$ cat src/rtl/areg_period_timer.sv
// Periodic / one-shot tick generator driven by the areg control word.
// Reports running/done status to regf and strobes tick_o at each period expiry.
module areg_period_timer #(
  parameter int CNT_W = 16
) (
  input  logic             clk_i,
  input  logic             rst_n_i,
  input  logic [31:0]      areg_i,
  output logic             regf_f0_o,
  output logic             regf_f1_o,
  output logic             tick_o,
  output logic [CNT_W-1:0] count_o
);

  typedef enum logic [1:0] {
    IDLE = 2'd0,
    RUN  = 2'd1,
    DONE = 2'd2
  } state_t;

  state_t           state_q;
  state_t           state_d;
  logic [31:0]      areg_q;
  logic [CNT_W-1:0] cnt_q;
  logic [CNT_W-1:0] cnt_d;
  logic             tick_d;

  logic [CNT_W-1:0] period;
  logic             en;
  logic             oneshot;
  logic             period_nz;
  logic             unused_areg;

  assign period    = areg_q[CNT_W-1:0];
  assign en        = areg_q[CNT_W];
  assign oneshot   = areg_q[CNT_W+1];
  assign period_nz = (period != '0);
  // Bits above ONESHOT are ignored by design.
  assign unused_areg = ^areg_q;

  always_ff @(posedge clk_i or negedge rst_n_i) begin
    if (!rst_n_i) begin
      areg_q <= '0;
    end else begin
      areg_q <= areg_i;
    end
  end

  always_ff @(posedge clk_i or negedge rst_n_i) begin
    if (!rst_n_i) begin
      state_q <= IDLE;
      cnt_q   <= '0;
    end else begin
      state_q <= state_d;
      cnt_q   <= cnt_d;
    end
  end

  // Disable beats terminal count: a run stopped on its last cycle never ticks.
  always_comb begin
    state_d = state_q;
    cnt_d   = cnt_q;
    tick_d  = 1'b0;
    case (state_q)
      IDLE: begin
        cnt_d = '0;
        if (en && period_nz) begin
          state_d = RUN;
          cnt_d   = period - CNT_W'(1);
        end
      end
      RUN: begin
        if (!en) begin
          state_d = IDLE;
          cnt_d   = '0;
        end else if (cnt_q != '0) begin
          cnt_d = cnt_q - CNT_W'(1);
        end else begin
          tick_d = 1'b1;
          if (oneshot) begin
            state_d = DONE;
            cnt_d   = '0;
          end else if (period_nz) begin
            cnt_d = period - CNT_W'(1);
          end else begin
            state_d = IDLE;
            cnt_d   = '0;
          end
        end
      end
      DONE: begin
        cnt_d = '0;
        if (!en) begin
          state_d = IDLE;
        end
      end
      default: begin
        state_d = IDLE;
        cnt_d   = '0;
      end
    endcase
  end

  // Status and strobe are registered from next-state so they align with state_q.
  always_ff @(posedge clk_i or negedge rst_n_i) begin
    if (!rst_n_i) begin
      tick_o    <= 1'b0;
      regf_f0_o <= 1'b0;
      regf_f1_o <= 1'b0;
    end else begin
      tick_o    <= tick_d;
      regf_f0_o <= (state_d == RUN);
      regf_f1_o <= (state_d == DONE);
    end
  end

  assign count_o = cnt_q;

endmodule

$ cat config.mk
export PLATFORM = asap7
export DESIGN_NAME = areg_period_timer
export DESIGN_NICKNAME = d
export VERILOG_FILES = /design/src/rtl/areg_period_timer.sv
export SDC_FILE = /design/constraint.sdc
export NUM_CORES = 1
export LEC_CHECK = 0
export BUFFER_PORTS_ARGS = -buffer_cell BUFx2_ASAP7_75t_R
export CORE_MARGIN = 1.2
export CORE_UTILIZATION = 55
export CORNER = BC
export CTS_CLUSTER_SIZE = 30
export DETAILED_ROUTE_END_ITERATION = 6
export PLACE_DENSITY = 0.82
export REMOVE_ABC_BUFFERS = 1
export SLEW_MARGIN = 15
export SYNTH_ARGS = -nofsm -noshare
export SYNTH_HDL_FRONTEND = slang
export SYNTH_SLANG_ARGS = --single-unit
$ cat constraint.sdc
# times in ps, capacitances in fF
create_clock -name clk_i -period 580 [get_ports clk_i]
set_clock_uncertainty 10 [all_clocks]
set_input_delay 58 -clock clk_i [delete_from_list [all_inputs] [get_ports clk_i]]
set_output_delay 58 -clock clk_i [all_outputs]
set_load 5 [all_outputs]
==> results of run 1 <==
## state kept, by name, summed over array words and instances, names as in the netlist
| name | cells |
|---|---|
| areg_q | 18 |
| state_q | 1 |
| tick_o | 1 |
| regf_f1_o | 1 |
| count_o | 16 |
## path summary, 6_finish.rpt
kind | startpoint | to | slack [ps] | depth (start not counted)
max in group asynchronous | rst_n_i | areg_q[11] | 508 | 1
hold / removal | areg_i[3] | areg_q[3] | 4 | 1
setup reg to reg | state_q[0] | count_o[14] | 336 | 5
hold reg to reg | areg_q[16] | regf_f1_o | 30 | 1
min in group asynchronous | rst_n_i | count_o[6] | 26 | 1
setup / recovery | state_q[0] | count_o[14] | 336 | 5
## layout make-up
class,instances,area (um^2)
clock buffers,6,0.437
clock inverters,2,0.175
fillers,245,13.9
inverters,21,0.919
multi-input cells,99,12.5
flip-flops and latches,37,14.0
well taps,50,1.46
tie cells,37,1.62
repair buffers,38,2.77
## synthesized netlist by cell type
master / n
XOR2x2: 1
NAND3x1: 1
AND5x2: 3
AND3x1: 14
NOR3x1: 1
AOI21x1: 8
AO21x2: 1
AO21x1: 1
AND2x2: 3
OR3x1: 1
OR2x4: 1
BUFx2: 4
OR4x1: 1
AO32x2: 9
AO32x1: 6
AND4x2: 2
XNOR2x2: 20
DFFASRHQNx1: 37
OR2x2: 6
OAI21x1: 1
AND4x1: 6
AND3x4: 1
OR3x2: 1
BUFx6f: 2
NOR2x1: 2
AND5x1: 2
AO211x2: 2
INVx1: 21
NAND2x1: 5
TIEHIx1: 1
## power by group through the flow
| stage | clock [W] | sequential, W | combinational, W |
|---|---|---|---|
| 3_5_place_dp | 0 | 0.000136 | 0.000199 |
| 2_1_floorplan | 0 | 0.000133 | 0.000165 |
| 3_3_place_gp | 0 | 0.000135 | 0.000199 |
| 5_1_grt | 0.0000533 | 0.000135 | 0.000208 |
| 6_report | 0.0000490 | 0.000133 | 0.000200 |
| 4_1_cts | 0.0000500 | 0.000133 | 0.000200 |
## worst register-to-register path: cells and delay by family (launching register included)
family	cells	stage delay, ps
simple gates	2	101
buf+inv	1	15
flops	1	51
compound gates	2	57
## kinds of logic (layout without fill, tap and decap cells)
| group | count (synthesis) | after routing | synth area share |
|---|---|---|---|
| other cells | 1 | 37 | 0.00156 |
| buf+inv | 27 | 67 | 0.0536 |
| simple gates | 50 | 50 | 0.197 |
| compound gates | 28 | 28 | 0.128 |
| xor+xnor | 21 | 21 | 0.120 |
| flops | 37 | 37 | 0.500 |
## routing by layer
layer	up-vias	wire, um	GRT usage
M6	0	0	0
M4	19	42	0.0324
M3	93	215	0.125
M7	-	0	0
M2	981	158	0.132
M1	688	-	-
M5	0	12	0.0171
## through the flow
| step | worst slack, ps | total power [W] | area, um^2 | util | hold WS (ps) |
|---|---|---|---|---|---|
| 5_1_grt | 330 | 0.000397 | 33.9 | 0.709 | 1.13 |
| 4_1_cts | 338 | 0.000383 | 33.9 | 0.709 | 3.78 |
| 3_5_place_dp | 340 | 0.000335 | 33.3 | 0.696 | 30.2 |
| 3_3_place_gp | 341 | 0.000334 | 33.3 | 0.696 | 30.1 |
| 6_report | 336 | 0.000382 | 33.9 | 0.709 | 3.83 |
| 2_1_floorplan | 343 | 0.000298 | 29.0 | - | 28.2 |
==> flow_summary.ini, run 1 <==
[pwr]
p_switching_w = 0.000159
p_comb_frac = 0.523
pwr-share-clk = 0.128
peakVddDrop_uv = 1920
leakage_nw = 15.8
p_per_area_nw_per_um2 = 11300
seqPwrFrac = 0.349
p_int_w = 0.000223
switching_share = 0.416

[placement]
dpl.cell_count = 282
dp_hpwl_um = 331
gp_congestion = 0.521
port_buffers = 38

[clocking]
cts-hold-fix-buffers = 0
clk_pin_slew_ps = 28
clockRootBuffer = BUFx2
cts_buffers = 5
cts_tree = done
cts_resized = 0
clkLatencyLatePin_ps = 40
cts_max_level = 2
cts_setup_buffers = 0
clock_sinks = 37
clock_path_buffers = 2

[final_layout]
final_cells = 290
num_antenna_cells = 0
drive_gt1_frac = 0.400
area_delta_synth_final_pct = 20.8
final_cell_mix = 44 x BUFx2, 37 x DFFASRHQNx1, 37 x TIEHIx1
nNetsFinal = 273
layout.cells.most_common = BUFx2

[critical_path]
worst-path-buf-inv = 1
critPathMaxFanout = 20
cp_data_arrival_time_ps = 261
crit_type = reg -> reg
cp-start-kind = flip-flop
max_stage_delay_ps = 57
path_delay_family = simple AND/OR/NAND/NOR gates
worst_ep_required_time_ps = 598
worstSetupEndpointType = flip-flop
critPathSlowestCell = AND3x1
crit_chain = INVx1 -> AND3x1 -> AND4x2 -> AO21x2 -> AO211x2

[route]
routed_wl_um = 428
drt_pre_antenna_iters = 2
wl_per_cell_um = 1.48
detail-route-antenna-nets = 0
routed_via_density = 6.14
drt_first_iter_violations = 15
vias = 1781
post-route-drc-count = 0

[flow_run]
maxCapViolations = 0

[grt]
grt_pass1_vias = 1667
grt_pass1_wl_um = 729
grt-ovfl-total = 0
grt_max_degree = 38
grt_usage = 0.0626

[floorplanning]
core_area_um2 = 47.7
die_h_um = 9.54
dieArea_um2 = 91.0
fp.dieW_um = 9.54
initial_core_util = 0.587
boundaryPins = 53
placementRows = 25

[logic_synthesis]
yosys.area.top_type_share = 0.500
synthTopCellsByArea = DFFASRHQNx1 50%, XNOR2x2 11%, AND3x1 4.4%
ys_ff_latch = 37
synth_cells = 164
synthesis.area_um2 = 28.0
synth_area_per_cell_um2 = 0.171
yosys.area.top_type = DFFASRHQNx1
ys_warn_count = 1
synth_cell_types = 30
yosysSeqAreaShare = 0.500

[sta]
finalCritPeriodShare = 0.420
worstMarginPinSlew_ps = 119
grt_setup_unrepaired = false
drv_slew = 0
slew_headroom = 0.627
setup_tns_ps = 0
hold_violations = 0
layout_min_cycle_time_ps = 244
setup_violations = 0
fmax_mhz = 4100

[hold_path]
hp-class = in -> reg

[run_status]
status = completed
Power figures use the tool's default switching activity.
==> run 2, diff against run 1 <==
--- a/config.mk
+++ b/config.mk
@@ -5,13 +5,14 @@
 export SDC_FILE = /design/constraint.sdc
 export NUM_CORES = 1
 export LEC_CHECK = 0
+export ABC_AREA = 1
 export BUFFER_PORTS_ARGS = -buffer_cell BUFx2_ASAP7_75t_R
 export CORE_MARGIN = 1.2
-export CORE_UTILIZATION = 55
+export CORE_UTILIZATION = 50
 export CORNER = BC
 export CTS_CLUSTER_SIZE = 30
 export DETAILED_ROUTE_END_ITERATION = 6
-export PLACE_DENSITY = 0.82
+export PLACE_DENSITY = 0.78
 export REMOVE_ABC_BUFFERS = 1
 export SLEW_MARGIN = 15
 export SYNTH_ARGS = -nofsm -noshare
==> constraint.sdc (replaced) <==
# times in ps, capacitances in fF
create_clock -name clk_i -period 210 [get_ports clk_i]
set_clock_uncertainty 10 [all_clocks]
set_input_delay 21 -clock clk_i [delete_from_list [all_inputs] [get_ports clk_i]]
set_output_delay 21 -clock clk_i [all_outputs]
set_load 5 [all_outputs]
==> run 2 against run 1 <==
Compared with the run above:
- non-clock buffer count increased by 75
- via count increased by 22%
- core utilization is 2.2 points higher
- setup slack worse by 330 ps
- critical path type unchanged
- highest routed layer unchanged
- sequential power increased to 2.7 times the previous value
==> flow_summary.ini, run 2 <==
[run_status]
status = completed

[pwr]
p_switching_w = 0.000611
peakVddDrop_uv = 6980
p_comb_frac = 0.616
seqPwrFrac = 0.276
p_int_w = 0.000675
pwr-share-clk = 0.108
switching_share = 0.475
p_per_area_nw_per_um2 = 29900
leakage_nw = 21.3

[critical_path]
worstSetupEndpointType = flip-flop
r2r_end = count_o[12]
r2r_cells = 9
reg2reg_slack_ps = 9
critPathMaxFanout = 9
crit_type = reg -> reg
cp_data_arrival_time_ps = 224
cp-start-kind = flip-flop
reg2reg_from = count_o[1]
worst_ep_required_time_ps = 233

[sta]
slew_headroom = 0.626
worstMarginPinSlew_ps = 120
grt_setup_unrepaired = false
final.setup.worst_slack_ps = 8.61
setup_violations = 0
setup_tns_ps = 0
finalCritPeriodShare = 0.959
hold_violations = 0
fmax_mhz = 4970
drv_slew = 0
layout_min_cycle_time_ps = 201

[route]
wl_per_cell_um = 1.26
routed_via_density = 5.19
vias = 2168
routed_wl_um = 526
drt_first_iter_violations = 38
drt_pre_antenna_iters = 4
detail-route-antenna-nets = 0
post-route-drc-count = 0

[logic_synthesis]
ys_ff_latch = 37
async_flop_share = 1.00
synth_cell_types = 22
yosys.area.top_type = DFFASRHQNx1
synth_cells = 208
synth_ff_type = DFFASRHQNx1
synth_area_per_cell_um2 = 0.147
yosys.area.top_type_share = 0.457
ys_warn_count = 1
yosysSeqAreaShare = 0.457
synthTopCellsByArea = DFFASRHQNx1 46%, OAI21x1 11%, NAND2x1 7.7%
synthesis.area_um2 = 30.7
synth_common_cells = 37 x DFFASRHQNx1, 29 x INVx1, 28 x OAI21x1, 27 x NAND2x1, 27 x NOR2x1
yosysMostFrequentCell = DFFASRHQNx1

[final_layout]
layout.cells.most_common = BUFx2
top_register = areg_q
fillers = 313
drive_gt1_frac = 0.423
final_cell_mix = 99 x BUFx2, 37 x DFFASRHQNx1, 37 x TIEHIx1
num_antenna_cells = 0
area_delta_synth_final_pct = 40.1
largest_reg_flops = 18
final_cells = 418
nNetsFinal = 396

[clocking]
clkLatencyLatePin_ps = 37
clock_path_buffers = 2
cts_buffers = 5
cts_tree = done
cts_max_level = 2
clk_pin_slew_ps = 22
clockRootBuffer = BUFx2
clock_sinks = 37

[hold_path]
hp-class = in -> async

[floorplanning]
boundaryPins = 53
dieArea_um2 = 105
placementRows = 28
initial_core_util = 0.522
die_h_um = 10.2
fp.dieW_um = 10.2
core_area_um2 = 58.8

[grt]
grt_max_degree = 38
grt-ovfl-total = 0
grt_pass1_vias = 2228
grt_pass1_wl_um = 929
grt_usage = 0.0698

[placement]
place_ws_ps = 6.72
dp_hpwl_um = 388
gp_congestion = 0.539
port_buffers = 38
dpl.cell_count = 354

[flow_run]
maxCapViolations = 0
-- run 2: what timing repair did --
| item | 4_1_cts | 5_1_grt |
|---|---|---|
| setup endpoints to repair | 0 | 13 |
| gates resized for setup | 0 | 1 |
| hold buffers | 55 | 0 |
| hold endpoints to repair | 55 | 0 |
| setup buffers | 0 | 2 |
-- run 2: final cells by class --
type                    instances  area, um^2  share of cell area
tie cells                      37        1.62              0.0377
flip-flops and latches         37        14.0               0.326
multi-input cells             138        15.1               0.352
inverters                      30        1.33              0.0309
well taps                      56        1.63              0.0380
clock buffers                   7       0.612              0.0143
repair buffers                113        8.65               0.201
-- run 2: kinds of logic (layout without fill, tap and decap cells) --
| kind of cell | count (synthesis) | after routing | share of synthesized area |
|---|---|---|---|
| XOR/XNOR | 13 | 13 | 0.0680 |
| flip-flops | 37 | 37 | 0.457 |
| AO/OA/AOI/OAI | 43 | 43 | 0.159 |
| AND/OR/NAND/NOR | 82 | 82 | 0.264 |
| buffers and inverters | 32 | 150 | 0.0509 |
| other | 1 | 37 | 0.00143 |
-- run 2: layer usage --
layer  GRT usage  wire length, um  vias to the layer above
M1             -                -                      916
M2         0.140              183                     1154
M3         0.146              276                       77
M4        0.0318               48                       21
M5        0.0219               18                        0
M6             0                0                        0
M7             0                0                        -
-- run 2: how the worst max path moves through the flow --
stage / start / end / cells past startpoint
6_report: count_o[1] / count_o[12] / 9
5_1_grt: count_o[1] / count_o[12] / 9
4_1_cts: areg_q[0] / count_o[13] / 8
3_5_place_dp: areg_q[0] / count_o[13] / 8
3_3_place_gp: areg_q[0] / count_o[13] / 8
2_1_floorplan: count_o[0] / count_o[13] / 7
-- run 2: per-stage QoR --
stage               hold slack (ps)  cell area (um^2)   util  total power, W
floorplan                     -5.90              32.0      -        0.000947
global placement               12.0              38.1  0.648         0.00113
detailed placement             12.1              38.1  0.648         0.00113
CTS                            3.29              42.7  0.727         0.00129
global route                   2.19              43.0  0.731         0.00134
finish                         1.74              43.0  0.731         0.00129
-- run 2: power groups by stage --
stage	logic (W)	clock network (W)	registers, W
finish	0.000792	0.000139	0.000355
global route	0.000831	0.000149	0.000360
CTS	0.000792	0.000141	0.000355
detailed placement	0.000769	0	0.000362
global placement	0.000764	0	0.000361
floorplan	0.000573	0	0.000374
-- run 2: worst max-delay path: stages, from the launching register on --
cell and delay (ps):
DFFASRHQNx1 51, NAND2x2 18, NOR2x2 14, NAND2x2 12, NOR2x2 15, NAND2x2 15, NOR2x2 12, AOI21x1 16
BUFx6f 20, OAI21x1 8
==> run 3, diff against run 2 <==
==> constraint.sdc (replaced) <==
# times in ps, capacitances in fF
create_clock -name clk_i -period 210 [get_ports clk_i]
set_clock_uncertainty 10 [all_clocks]
set_input_delay 10.5 -clock clk_i [delete_from_list [all_inputs] [get_ports clk_i]]
set_output_delay 10.5 -clock clk_i [all_outputs]
set_load 5 [all_outputs]
==> run 3 against run 2 <==
Compared with the run above:
- setup slack got worse by 3.4 ps
- critical path depth is 1 lower
- sequential share of layout area fell by 0.98 points
- critical path type unchanged
- sequential power barely moved
- first-iteration DRC count decreased by 61%
- combinational power is 1% higher
==> flow_summary.ini, run 3 (same netlist as run 2, synthesis figures left out) <==
[run_status]
status = completed

[clocking]
cts_max_level = 2
clockRootBuffer = BUFx2
cts_tree = done
clock_sinks = 37
cts_buffers = 5
clkLatencyLatePin_ps = 38
clock_path_buffers = 2
clk_pin_slew_ps = 24

[final_layout]
register_area_um2 = 14.0
num_antenna_cells = 0
final_cell_mix = 117 x BUFx2, 37 x DFFASRHQNx1, 37 x TIEHIx1
top_register = areg_q
multi_input_area_um2 = 15.0
drive_gt1_frac = 0.450
area_delta_synth_final_pct = 44.4
nNetsFinal = 415
largest_reg_flops = 18
final_cells = 436
fin_area_um2 = 44.3
fillers = 274
layout.cells.most_common = BUFx2

[route]
detail-route-antenna-nets = 0
vias = 2274
drt_first_iter_violations = 15
wl_per_cell_um = 1.29
drt_pre_antenna_iters = 4
routed_wl_um = 563
routed_via_density = 5.22
post-route-drc-count = 0

[sta]
finalCritPeriodShare = 0.975
fmax_mhz = 4880
setup_violations = 0
layout_min_cycle_time_ps = 205
hold_violations = 0
drv_slew = 0
setup_tns_ps = 0
slew_headroom = 0.647
timing.hold.ws_ps = 1.04
worstMarginPinSlew_ps = 113

[critical_path]
max_stage_delay_ps = 49
critPathMaxFanout = 9
crit_type = reg -> reg
worst-path-buf-inv = 1
worstSetupEndpointType = flip-flop
r2r_cells = 8
crit_chain = NAND2x1 -> NOR2x1 -> NAND2x2 -> OAI21x1 -> NOR2x2 -> AOI21x1 -> BUFx6f -> OAI21x1
cp_data_arrival_time_ps = 218
path_delay_family = simple AND/OR/NAND/NOR gates
worst-path-stages = 8
critPathSlowestCell = DFFASRHQNx1
crit_top_cell = OAI21x1
worst_ep_required_time_ps = 223
cp-start-kind = flip-flop

[placement]
dpl.cell_count = 354
place_area_um2 = 38.1
dp_hpwl_um = 390
gp_congestion = 0.538
port_buffers = 38

[floorplanning]
fp.dieW_um = 10.2
dieArea_um2 = 105
core_area_um2 = 58.8
die_h_um = 10.2
placementRows = 28
initial_core_util = 0.522
boundaryPins = 53

[pwr]
p_per_area_nw_per_um2 = 29400
leakage_nw = 22.2
peakVddDrop_uv = 6230
totalPowerFinal_w = 0.00130

[flow_run]
maxCapViolations = 0

[grt]
grt_pass1_vias = 2372
grt-ovfl-total = 0
grt_pass1_wl_um = 970
grt_max_degree = 38
grt_usage = 0.0727

[hold_path]
hp-class = in -> async
[run 3: layout make-up]
class                   count  share of cell area
flip-flops and latches     37               0.317
repair buffers            132               0.226
tie cells                  37              0.0365
inverters                  30              0.0303
clock buffers               6              0.0135
well taps                  56              0.0369
multi-input cells         138               0.340
[run 3: tightest hold or removal path: stages]
cell	delay, ps
BUFx2	10
BUFx2	11
BUFx2	48
[run 3: worst paths after layout]
path / end / slack [ps] / startpoint
max: count_o[13] / 5 / areg_q[1]
min: areg_q[1] / 1 / rst_n_i
max reg2reg: count_o[13] / 5 / areg_q[1]
min reg2reg: regf_f1_o / 36 / areg_q[16]
max in group asynchronous: count_o[11] / 163 / rst_n_i
min in group clk_i: areg_q[1] / 6 / areg_i[1]
[run 3: timing repair]
item | in CTS | in global routing
setup buffers | 0 | 2
gates resized for setup | 0 | 1
hold buffers | 74 | 0
endpoints found under the setup margin | 0 | 13
hold endpoints to repair | 55 | 0
[run 3: per-stage QoR]
step | setup slack [ps] | util
global placement | 9.05 | 0.648
finish | 5.16 | 0.753
global route | -0.161 | 0.753
CTS | 2.03 | 0.750
floorplan | -30.0 | -
detailed placement | 6.75 | 0.648
[run 3: per-layer routing]
layer	share of wire	up-vias	track usage	wire length (um)
M1	-	953	-	-
M2	0.34	1189	0.137	191
M3	0.53	109	0.162	299
M4	0.098	23	0.0314	55
M5	0.030	0	0.0219	17
M6	0	0	0	0
M7	0	-	0	0
[run 3: where the power goes]
group / internal, W / switching, W
combinational: 0.000321 / 0.000481
clock: 0.0000642 / 0.0000801
sequential: 0.000300 / 0.0000551
total: 0.000686 / 0.000616
